==> src/rtl/link_sync_pkg.sv <==
// Shared constants, state encoding and sizing helper for the link sync controller.
package link_sync_pkg;

  localparam logic [7:0]  COMMA_DEF     = 8'hBC;
  localparam int unsigned SYNC_CNT_DEF  = 4;
  localparam int unsigned SLIP_TRIG_DEF = 8;
  localparam int unsigned SLIP_WAIT_DEF = 2;
  localparam int unsigned MAX_RUN_DEF   = 32;
  localparam int unsigned SLIP_CNT_W    = 4;

  typedef enum logic [1:0] {
    ST_SEARCH,
    ST_SLIP_WAIT,
    ST_CHECK,
    ST_LOCKED
  } state_t;

  // Bits needed to hold 0..n without wrap.
  function automatic int unsigned cnt_width(input int unsigned n);
    int unsigned w;
    w = $clog2(n + 1);
    return (w < 1) ? 1 : w;
  endfunction

endpackage

==> src/rtl/sync_sat_cnt.sv <==
// Saturating up-counter with synchronous clear; shared by all controller counters.
module sync_sat_cnt #(
  parameter int unsigned      WIDTH = 4,
  parameter logic [WIDTH-1:0] MAX   = '1
) (
  input  logic             clk_4f,
  input  logic             reset,
  input  logic             clr,
  input  logic             inc,
  output logic [WIDTH-1:0] count
);

  always_ff @(posedge clk_4f) begin
    if (reset || clr) begin
      count <= '0;
    end else if (inc && (count != MAX)) begin
      count <= count + 1'b1;
    end
  end

endmodule

==> src/rtl/link_sync_ctrl.sv <==
// Comma-based byte alignment and link lock controller with payload forwarding.
module link_sync_ctrl
  import link_sync_pkg::*;
#(
  parameter logic [7:0]  COMMA     = COMMA_DEF,
  parameter int unsigned SYNC_CNT  = SYNC_CNT_DEF,
  parameter int unsigned SLIP_TRIG = SLIP_TRIG_DEF,
  parameter int unsigned SLIP_WAIT = SLIP_WAIT_DEF,
  parameter int unsigned MAX_RUN   = MAX_RUN_DEF
) (
  input  logic                  clk_4f,
  input  logic                  reset,
  input  logic [7:0]            byte_in,
  input  logic                  byte_valid,
  output logic                  bitslip,
  output logic                  active,
  output logic [7:0]            data_out,
  output logic                  valid_out,
  output logic [SLIP_CNT_W-1:0] slip_count
);

  localparam int unsigned MISS_W  = cnt_width(SLIP_TRIG);
  localparam int unsigned COMMA_W = cnt_width(SYNC_CNT);
  localparam int unsigned RUN_W   = cnt_width(MAX_RUN);
  localparam int unsigned WAIT_W  = cnt_width(SLIP_WAIT);

  state_t state, state_next;

  logic [MISS_W-1:0]  miss_cnt;
  logic [COMMA_W-1:0] comma_cnt;
  logic [RUN_W-1:0]   run_cnt;
  logic [WAIT_W-1:0]  wait_cnt;

  logic miss_inc, miss_clr, comma_inc, comma_clr;
  logic run_inc, run_clr, wait_inc, wait_clr, slip_inc;
  logic slip_now, fwd;
  logic is_comma;

  assign is_comma = (byte_in == COMMA);

  always_ff @(posedge clk_4f) begin
    if (reset) state <= ST_SEARCH;
    else       state <= state_next;
  end

  // Comma count is kept at zero whenever the FSM sits in SEARCH, so the
  // first comma there only needs an increment to read as "count 1".
  always_comb begin
    state_next = state;
    if (byte_valid) begin
      unique case (state)
        ST_SEARCH: begin
          if (is_comma)                                  state_next = ST_CHECK;
          else if (miss_cnt == MISS_W'(SLIP_TRIG - 1))   state_next = ST_SLIP_WAIT;
        end
        ST_SLIP_WAIT: begin
          if (wait_cnt == WAIT_W'(SLIP_WAIT - 1))        state_next = ST_SEARCH;
        end
        ST_CHECK: begin
          if (!is_comma)                                 state_next = ST_SEARCH;
          else if (comma_cnt == COMMA_W'(SYNC_CNT - 1))  state_next = ST_LOCKED;
        end
        ST_LOCKED: begin
          if (!is_comma && (run_cnt == RUN_W'(MAX_RUN))) state_next = ST_SEARCH;
        end
        default: state_next = ST_SEARCH;
      endcase
    end
  end

  always_comb begin
    miss_inc  = 1'b0;
    miss_clr  = 1'b0;
    comma_inc = 1'b0;
    comma_clr = 1'b0;
    run_inc   = 1'b0;
    run_clr   = 1'b0;
    wait_inc  = 1'b0;
    wait_clr  = 1'b0;
    slip_inc  = 1'b0;
    slip_now  = 1'b0;
    fwd       = 1'b0;
    if (byte_valid) begin
      unique case (state)
        ST_SEARCH: begin
          if (is_comma) begin
            comma_inc = 1'b1;
            miss_clr  = 1'b1;
          end else if (miss_cnt == MISS_W'(SLIP_TRIG - 1)) begin
            slip_now  = 1'b1;
            slip_inc  = 1'b1;
            miss_clr  = 1'b1;
          end else begin
            miss_inc  = 1'b1;
          end
        end
        ST_SLIP_WAIT: begin
          if (wait_cnt == WAIT_W'(SLIP_WAIT - 1)) wait_clr = 1'b1;
          else                                    wait_inc = 1'b1;
        end
        ST_CHECK: begin
          if (!is_comma || (comma_cnt == COMMA_W'(SYNC_CNT - 1))) comma_clr = 1'b1;
          else                                                    comma_inc = 1'b1;
        end
        ST_LOCKED: begin
          if (is_comma || (run_cnt == RUN_W'(MAX_RUN))) begin
            run_clr = 1'b1;
          end else begin
            run_inc = 1'b1;
            fwd     = 1'b1;
          end
        end
        default: ;
      endcase
    end
  end

  always_ff @(posedge clk_4f) begin
    if (reset) begin
      bitslip   <= 1'b0;
      valid_out <= 1'b0;
      data_out  <= '0;
    end else begin
      bitslip   <= slip_now;
      valid_out <= fwd;
      if (fwd) data_out <= byte_in;
    end
  end

  assign active = (state == ST_LOCKED);

  sync_sat_cnt #(.WIDTH(MISS_W), .MAX(MISS_W'(SLIP_TRIG))) u_miss_cnt (
    .clk_4f(clk_4f), .reset(reset), .clr(miss_clr), .inc(miss_inc), .count(miss_cnt)
  );

  sync_sat_cnt #(.WIDTH(COMMA_W), .MAX(COMMA_W'(SYNC_CNT))) u_comma_cnt (
    .clk_4f(clk_4f), .reset(reset), .clr(comma_clr), .inc(comma_inc), .count(comma_cnt)
  );

  sync_sat_cnt #(.WIDTH(RUN_W), .MAX(RUN_W'(MAX_RUN))) u_run_cnt (
    .clk_4f(clk_4f), .reset(reset), .clr(run_clr), .inc(run_inc), .count(run_cnt)
  );

  sync_sat_cnt #(.WIDTH(WAIT_W), .MAX(WAIT_W'(SLIP_WAIT))) u_wait_cnt (
    .clk_4f(clk_4f), .reset(reset), .clr(wait_clr), .inc(wait_inc), .count(wait_cnt)
  );

  sync_sat_cnt #(.WIDTH(SLIP_CNT_W), .MAX('1)) u_slip_cnt (
    .clk_4f(clk_4f), .reset(reset), .clr(1'b0), .inc(slip_inc), .count(slip_count)
  );

endmodule

==> config.mk <==
export PLATFORM = ihp-sg13g2
export DESIGN_NAME = link_sync_ctrl
export DESIGN_NICKNAME = d
export VERILOG_FILES = /design/src/rtl/link_sync_pkg.sv /design/src/rtl/sync_sat_cnt.sv /design/src/rtl/link_sync_ctrl.sv
export SDC_FILE = /design/constraint.sdc
export NUM_CORES = 1
export LEC_CHECK = 0
export BUFFER_PORTS_ARGS = -buffer_cell sg13g2_buf_2
export CORE_ASPECT_RATIO = 0.8
export CORE_MARGIN = 20
export CORE_UTILIZATION = 58
export CTS_BUF_LIST = sg13g2_buf_2
export DETAILED_ROUTE_END_ITERATION = 8
export HOLD_SLACK_MARGIN = 0.06
export PLACE_DENSITY = 0.8
export SYNTH_ARGS = -nofsm -noshare
export SYNTH_HDL_FRONTEND = slang
export SYNTH_SLANG_ARGS = --single-unit
==> constraint.sdc <==
create_clock -name clk_4f -period 1.5 [get_ports clk_4f]
set_clock_uncertainty 0.1 [all_clocks]
set_input_delay 0.075 -clock clk_4f [delete_from_list [all_inputs] [get_ports clk_4f]]
set_output_delay 0.075 -clock clk_4f [all_outputs]
set_load 0.1 [all_outputs]
==> impl_metrics.ini, run 1 <==
[outcome]
status = completed

[drt]
routed_wl_mm = 5.699
drc = 0
vias = 1596
drtIter0Drc = 171
first_pass_iters = 4
postRouteAntennaNets = 0
wl_per_cell_um = 21.34
via_per_inst = 5.978

[global_route]
globalRoutemetal2Util = 0.1954
grtUsagemetal4 = 0
grt_pass1_wl_mm = 9.000
overflow = 0
track_usage = 0.06793
grt_max_degree = 9
grt_busiest_layer = Metal2
grt_pass1_vias = 1464
antenna_found_initial = 0
use_metal3 = 0.09001

[sta]
min_period_ns = 1.485
hold_viol = 0
setup_slack_ns = 0.01519
tightestPinTransition_ns = 0.2542
drv_fanout = 0
slew_viol_final = 0
setup_tns_ns = 0
grt_setup_unrepaired = no
setup_viol = 0
fin_crit_sh = 0.9899
max_slew_margin = 0.8986
max_freq_mhz = 673.5

[placed_design]
dpl_worst_slack_ns = 0.1586
place_area_sq_um = 3407
dp_hpwl_mm = 4.110
routabilityCongestion = 0.5073
numPortBuffers = 25

[setup_path]
cp-endpoint = state[1]$_SDFFE_PP0P_
worstSetupPathType = in -> reg
crit_required_ns = 1.53
cpMostUsedCell = dlygate4sd3_1
cp_slowest_cell = dlygate4sd3_1
cp.depth = 9
ff2ff_path_depth = 6
regToRegStartpoint = u_run_cnt.count[0]$_SDFFE_PP0P_
path_buf_inv = 5
startpoint = byte_in[7]
end_kind = flip-flop
reg2reg_to = state[1]$_SDFFE_PP0P_
worstPathArrival_ns = 1.51
crit_family = buffers and inverters
cp_slowest_stage_delay_ns = 0.37
path_cells = dlygate4sd3_1 -> buf_2 -> nand2b_1 -> nor4_2 -> buf_4 -> buf_8 -> o21ai_1 -> a21oi_1 -> dlygate4sd3_1
reg2reg_slack_ns = 0.05
worst-path-max-fanout = 8
start_kind = primary input

[finish]
area_growth_syn_to_layout_pct = 26.84
diodes = 0
drive_gt1_frac = 0.1648
num-nets-final = 279
stdcell_area_sq_um = 3712

[floorplanning]
ioPinCount = 26
initial_core_util = 0.6110
die_h_um = 103.5
die_w_um = 119.4
rows = 16
dieArea_sq_um = 12360
core_area_sq_um = 4790
taps = 0

[logic_synthesis]
ys_seq_elements = 31
synthDistinctLibCells = 31
synth_area_leaders = dfrbpq_1, a21oi_1, nand2_1
seq_area_frac_synth = 0.5189
synth_top_cell_by_area = dfrbpq_1
ys_warn_count = 1
syn_area_sq_um = 2927
yosys.area.top_type_share = 0.5189
avgSynthCellArea_sq_um = 15.91
synthCells = 184
ys_dominant_reg_cell = dfrbpq_1

[worst_hold_path]
hp-class = in -> reg

[clock_tree]
cts_tree = built
clock_sinks = 31
cts_max_path_buffers = 2
clkTransAtPathRegs_ns = 0.05
ctsRootBufferMaster = buf_2
clk_latency_ns = 0.24
cts_max_level = 3
cts_made_buffers = 9

[power]
ir_drop_uv = 2415
power.density_nw_per_um2 = 401.1
leakage_nw = 91.00

[job]
maxCapViolations = 0
worst register-to-register path, stage delays in order, from the launching register on:
cell and delay (ns):
dfrbpq_1 0.23, or4_1 0.23, nor3_2 0.18, o21ai_1 0.10, nand2_1 0.05, a21oi_1 0.06, dlygate4sd3_1 0.38
cell usage in the layout, fill, tap and decap left out, types with 2 or more instances in the layout:
master          n
buf_2          36
nand3_1         3
nor2b_1         8
dfrbpq_1       31
inv_1           9
a22oi_1         4
nor4_1          2
nand3b_1        3
and3_1          2
and2_1          4
nor3_1          5
nand2b_1        8
a21oi_1        27
nand2_1        27
tiehi          31
o21ai_1        11
and4_1          3
nand4_1         3
dlygate4sd3_1  11
buf_1          10
xnor2_1         2
nor4_2          2
nor2_1         13
metrics by stage:
step	power (mW)	utilization	hold WS [ns]	std cells
CTS	1.493	0.7670	0.1391	265
global route	1.537	0.7750	0.1370	267
finish	1.489	0.7750	0.1516	267
floorplan	1.166	-	0.08076	214
detailed placement	1.185	0.7114	0.1297	244
global placement	1.183	0.7114	0.1190	244
repair_timing:
action / 4_1_cts / 5_1_grt
setup endpoints to repair: 0 / 5
hold buffers: 11 / 0
endpoints found under the hold margin: 21 / 0
resized for setup: 0 / 3
setup buffers: 0 / 2
cells in the mapped netlist, drive strengths merged, types with 2 or more instances:
cell and instances:
dfrbpq 31, a21oi 27, nand2 27, nor2 13, o21ai 11, nand2b 9, nor2b 9, inv 8
buf 7, nor3 6, and2 5, a22oi 4, nor4 4, and4 3, nand3 3, nand3b 3
nand4 3, and3 2, xnor2 2
worst min-delay path by stage:
stage	start	cells past startpoint	slack, ns	endpoint
after global routing	byte_in[3]	5	0.14	valid_out$_SDFF_PP0_
after floorplan	byte_in[0]	2	0.08	data_out[0]$_SDFFE_PP0P_
after global placement	reset	2	0.12	state[1]$_SDFFE_PP0P_
after CTS	byte_in[2]	6	0.14	state[0]$_SDFFE_PP0P_
final	byte_in[2]	6	0.15	state[0]$_SDFFE_PP0P_
after detailed placement	reset	2	0.13	state[1]$_SDFFE_PP0P_
where the power goes:
| group | internal (mW) | switching (mW) | total [mW] |
|---|---|---|---|
| Sequential | 1.12 | 0.00332 | 1.12 |
| Combinational | 0.0324 | 0.0344 | 0.0668 |
| Clock | 0.119 | 0.182 | 0.301 |
layer usage:
metal | vias to the layer above | wire length, um
Metal1 | 792 | -
Metal2 | 732 | 3304
Metal3 | 72 | 2130
Metal4 | 0 | 264
Metal5 | - | 0
kinds of logic (layout without fill, tap and decap cells):
group,Yosys count,after routing,synth area share
and+or+nand+nor,90,90,0.2864
DFF,31,31,0.5189
other,1,31,0.002480
xor gates and xnor gates,2,2,0.009920
AOI/OAI and AO/OA,44,44,0.1419
muxes,1,1,0.006200
buffers and inverters,15,68,0.03410
area by class of cell:
| type | count | area, sq um |
|---|---|---|
| clock inverters | 1 | 5.443 |
| tie cells | 31 | 225.0 |
| flip-flops and latches | 31 | 1519 |
| inverters | 8 | 43.55 |
| clock buffers | 9 | 81.65 |
| repair buffers | 50 | 535.2 |
| fillers | 189 | 1078 |
| multi-input cells | 137 | 1303 |
registers in the layout (all words and copies together) (netlist names):
name               cells
u_miss_cnt.count       4
u_wait_cnt.count       2
u_comma_cnt.count      3
state                  2
u_slip_cnt.count       4
data_out               8
u_run_cnt.count        6
bitslip                1
valid_out              1
Power figures use the tool's default switching activity.
==> run 2, diff against run 1 <==
--- a/config.mk
+++ b/config.mk
@@ -11,8 +11,10 @@
 export CORE_UTILIZATION = 58
 export CTS_BUF_LIST = sg13g2_buf_2
 export DETAILED_ROUTE_END_ITERATION = 8
+export GPL_ROUTABILITY_DRIVEN = 0
 export HOLD_SLACK_MARGIN = 0.06
 export PLACE_DENSITY = 0.8
+export RECOVER_POWER = 50
 export SYNTH_ARGS = -nofsm -noshare
 export SYNTH_HDL_FRONTEND = slang
 export SYNTH_SLANG_ARGS = --single-unit
==> impl_metrics.ini, run 2 (synthesis gave the netlist of run 1 again) <==
[drt]
drtIter0Drc = 190
via_per_inst = 5.884
wl_per_cell_um = 21.27
wl_metal2_mm = 3.272
drc = 0
vias = 1571
first_pass_iters = 4
postRouteAntennaNets = 0
routed_wl_mm = 5.680
wl_metal3_mm = 2.125
wl_metal4_um = 283

[setup_path]
crit_required_ns = 1.53
startpoint = byte_in[7]
worst-path-max-fanout = 8
worstSetupPathType = in -> reg
reg2reg_slack_ns = 0.06
regToRegStartpoint = u_run_cnt.count[0]$_SDFFE_PP0P_
path_buf_inv = 5
cp_slowest_cell = dlygate4sd3_1
end_kind = flip-flop
crit_family = buffers and inverters
cp_slowest_stage_delay_ns = 0.37
path_cells = dlygate4sd3_1 -> buf_2 -> nand2b_1 -> nor4_2 -> buf_4 -> buf_8 -> o21ai_1 -> a21oi_1 -> dlygate4sd3_1
cpMostUsedCell = dlygate4sd3_1
worstPathArrival_ns = 1.52
start_kind = primary input

[sta]
max_freq_mhz = 671.9
max_slew_margin = 0.8280
grt_setup_unrepaired = no
min_period_ns = 1.488
slew_viol_final = 0
hold_viol = 0
fin_crit_sh = 0.9923
drv_fanout = 0
tightestPinTransition_ns = 0.4312
setup_tns_ns = 0
setup_viol = 0

[finish]
area_growth_syn_to_layout_pct = 25.85
largest_reg_flops = 8
fin_util = 0.7689
num-nets-final = 279
drive_gt1_frac = 0.1049
layout_common_cells = dfrbpq_1, tiehi, nand2_1, a21oi_1, buf_1
reg.largest.list = data_out (8), u_run_cnt.count (6)
regMostFlops = data_out
diodes = 0

[clock_tree]
clkTransAtPathRegs_ns = 0.05
cts_max_path_buffers = 2
clock_sinks = 31
clk_latency_ns = 0.25
ctsRootBufferMaster = buf_2
cts_tree = built
cts_made_buffers = 9
cts_max_level = 3

[floorplanning]
die_h_um = 103.5
die_w_um = 119.4
core_area_sq_um = 4790
taps = 0
ioPinCount = 26
initial_core_util = 0.6110
dieArea_sq_um = 12360
rows = 16

[global_route]
grtUsagemetal4 = 0
overflow = 0
grt_busiest_layer = Metal2
globalRoutemetal2Util = 0.1954
grt_pass1_vias = 1464
use_metal3 = 0.09001
antenna_found_initial = 0
grt_max_degree = 9
grt_pass1_wl_mm = 9.000
track_usage = 0.06793

[worst_hold_path]
holdCritStartpoint = byte_in[2]
hp-class = in -> reg

[placed_design]
numPortBuffers = 25
dp_hpwl_mm = 4.110

[power]
power.density_nw_per_um2 = 404.3
leakage_nw = 90.77
ir_drop_uv = 10050

[outcome]
status = completed

[job]
maxCapViolations = 0
-- run 2: repair_timing --
action / CTS / global route
setup buffers: 0 / 2
resized for setup: 0 / 3
setup endpoints to repair: 0 / 5
hold buffers: 11 / 0
endpoints found under the hold margin: 21 / 0
-- run 2: final timing paths --
kind	cells past startpoint	endpoint
worst max-delay path	9	state[1]$_SDFFE_PP0P_
worst min-delay path	6	state[0]$_SDFFE_PP0P_
worst max register to register	6	state[1]$_SDFFE_PP0P_
worst min register to register	2	u_wait_cnt.count[1]$_SDFFE_PP0P_
-- run 2: report_power, final --
group,internal (mW),switching (mW)
Combinational,0.0324,0.0344
Sequential,1.12,0.00331
Clock,0.119,0.183
-- run 2: area by class of cell --
class                   count  area (sq um)
clock buffers               9         81.65
clock inverters             1         5.443
fillers                   195          1107
inverters                   8         43.55
multi-input cells         137          1301
flip-flops and latches     31          1519
tie cells                  31         225.0
repair buffers             50         508.0
-- run 2: worst min-delay path, delay by kind of cell --
family / cells / cell delay, ns
AO/OA/AOI/OAI: 2 / 0.13
buffers and inverters: 1 / 0.06
AND/OR/NAND/NOR: 3 / 0.19
-- run 2: per-stage QoR --
step	power, mW	hold slack, ns	instances	instance area, sq um	setup slack (ns)
final	1.489	0.1501	267	3683	0.01161
after CTS	1.493	0.1391	265	3674	0.03239
after global routing	1.537	0.1370	267	3683	0.004738
after floorplan	1.166	0.08076	214	3146	0.1450
after detailed placement	1.185	0.1297	244	3407	0.1586
after global placement	1.183	0.1190	244	3407	0.2044
-- run 2: per-layer routing --
metal   vias up  part of all wire
Metal1      791                 -
Metal2      706              0.58
Metal3       74              0.37
Metal4        0             0.050
Metal5        -                 0
==> run 3, diff against run 2 <==
--- a/config.mk
+++ b/config.mk
@@ -8,12 +8,12 @@
 export BUFFER_PORTS_ARGS = -buffer_cell sg13g2_buf_2
 export CORE_ASPECT_RATIO = 0.8
 export CORE_MARGIN = 20
-export CORE_UTILIZATION = 58
+export CORE_UTILIZATION = 52
 export CTS_BUF_LIST = sg13g2_buf_2
 export DETAILED_ROUTE_END_ITERATION = 8
 export GPL_ROUTABILITY_DRIVEN = 0
 export HOLD_SLACK_MARGIN = 0.06
-export PLACE_DENSITY = 0.8
+export PLACE_DENSITY = 0.75
 export RECOVER_POWER = 50
 export SYNTH_ARGS = -nofsm -noshare
 export SYNTH_HDL_FRONTEND = slang
==> constraint.sdc (replaced) <==
create_clock -name clk_4f -period 1.3 [get_ports clk_4f]
set_clock_uncertainty 0.1 [all_clocks]
set_input_delay 0.065 -clock clk_4f [delete_from_list [all_inputs] [get_ports clk_4f]]
set_output_delay 0.065 -clock clk_4f [all_outputs]
set_load 0.1 [all_outputs]
==> impl_metrics.ini, run 3 (synthesis gave the netlist of run 1 again) <==
[outcome]
status = completed

[setup_path]
crit_required_ns = 1.31
worstSetupPathType = reg -> reg
crit_family = simple AND/OR/NAND/NOR gates
startpoint = u_run_cnt.count[1]$_SDFFE_PP0P_
cp_slowest_cell = or4_1
worst-path-max-fanout = 8
path_cells = or4_1 -> nor3_2 -> or3_1 -> buf_8 -> nand2_1 -> a21oi_1
start_kind = flip-flop
end_kind = flip-flop
path_buf_inv = 1
regToRegStartpoint = u_run_cnt.count[1]$_SDFFE_PP0P_
cp_slowest_stage_delay_ns = 0.23
worstPathArrival_ns = 1.24

[finish]
num-nets-final = 285
largest_reg_flops = 8
layout_common_cells = buf_1, tiehi, dfrbpq_1
final_cells = 273
fin_util = 0.6937
drive_gt1_frac = 0.1136
layout_commonest_cell = buf_1
area_growth_syn_to_layout_pct = 27.22
regMostFlops = data_out
reg.largest.list = data_out (8), u_run_cnt.count (6)
diodes = 0

[drt]
drtIter0Drc = 103
vias = 1505
postRouteAntennaNets = 0
routed_wl_mm = 5.336
first_pass_iters = 5
via_per_inst = 5.513
wl_per_cell_um = 19.55
drc = 0

[placed_design]
placedCellCount = 248
numPortBuffers = 25
dp_hpwl_mm = 3.992

[sta]
setup_viol = 0
hold_viol = 0
timing.hold.ws_ns = 0.1230
slew_viol_final = 0
setup_tns_ns = 0
tightestPinTransition_ns = 0.4281
max_freq_mhz = 814.0
drv_fanout = 0
max_slew_margin = 0.8292
fin_crit_sh = 0.9450
min_period_ns = 1.228

[floorplanning]
dieArea_sq_um = 13270
die_h_um = 107.1
taps = 0
die_w_um = 123.9
initial_core_util = 0.5453
core_area_sq_um = 5367
ioPinCount = 26
rows = 17

[power]
power.density_nw_per_um2 = 460.9
ir_drop_uv = 3807
power.total_mw = 1.716
leakage_nw = 121.6

[clock_tree]
clk_latency_ns = 0.24
cts_max_level = 3
cts_tree = built
ctsRootBufferMaster = buf_2
clkTransAtPathRegs_ns = 0.05
cts_max_path_buffers = 2
cts_made_buffers = 9
clock_sinks = 31

[global_route]
grt_pass1_vias = 1507
grt_max_degree = 9
antenna_found_initial = 0
overflow = 0
track_usage = 0.06023
grt_pass1_wl_mm = 8.877

[worst_hold_path]
hp-class = in -> reg
holdCritStartpoint = byte_valid

[job]
maxCapViolations = 0
-- run 3: final cells by class --
cell class | count | area (sq um)
clock buffers | 9 | 81.65
repair buffers | 56 | 537.1
flip-flops and latches | 31 | 1520
multi-input cells | 137 | 1310
clock inverters | 1 | 5.443
fillers | 253 | 1644
inverters | 8 | 43.55
tie cells | 31 | 225.0
-- run 3: metrics by stage --
stage | worst slack (ns) | instance area (sq um)
after floorplan | 0.01160 | 3150
after global placement | 0.05789 | 3456
after detailed placement | 0.002262 | 3456
after CTS | 0.01386 | 3707
after global routing | -0.002306 | 3723
final | 0.07155 | 3723
-- run 3: worst paths after layout --
check,endpoint,slack (ns),cells after the start
setup / recovery,data_out[5]$_SDFFE_PP0P_,0.07,6
hold / removal,u_miss_cnt.count[1]$_SDFFE_PP0P_,0.12,6
setup reg to reg,data_out[5]$_SDFFE_PP0P_,0.07,6
hold reg to reg,u_wait_cnt.count[1]$_SDFFE_PP0P_,0.19,2
-- run 3: report_power, final --
| group | internal (mW) | total (mW) | switching [mW] |
|---|---|---|---|
| registers | 1.29 | 1.29 | 0.00360 |
| clock network | 0.137 | 0.347 | 0.210 |
| logic | 0.0369 | 0.0761 | 0.0391 |
-- run 3: per-layer routing --
| layer | track usage | part of all wire | up-vias | routed length (um) |
|---|---|---|---|---|
| Metal1 | - | - | 805 | - |
| Metal2 | 0.1712 | 0.59 | 652 | 3130 |
| Metal3 | 0.08388 | 0.38 | 48 | 2045 |
| Metal4 | 0 | 0.030 | 0 | 161 |
| Metal5 | 0 | 0 | - | 0 |
-- run 3: what timing repair did --
item / 4_1_cts / 5_1_grt
endpoints found under the hold margin: 29 / 0
setup endpoints to repair: 0 / 11
gates resized for setup: 0 / 2
hold buffers: 10 / 0
setup buffers: 0 / 5
-- run 3: worst reg2reg max path, stage delays in order, from the launching register on --
cell and delay (ns):
dfrbpq_1 0.22, or4_1 0.23, nor3_2 0.15, or3_1 0.16
buf_8 0.10, nand2_1 0.06, a21oi_1 0.08
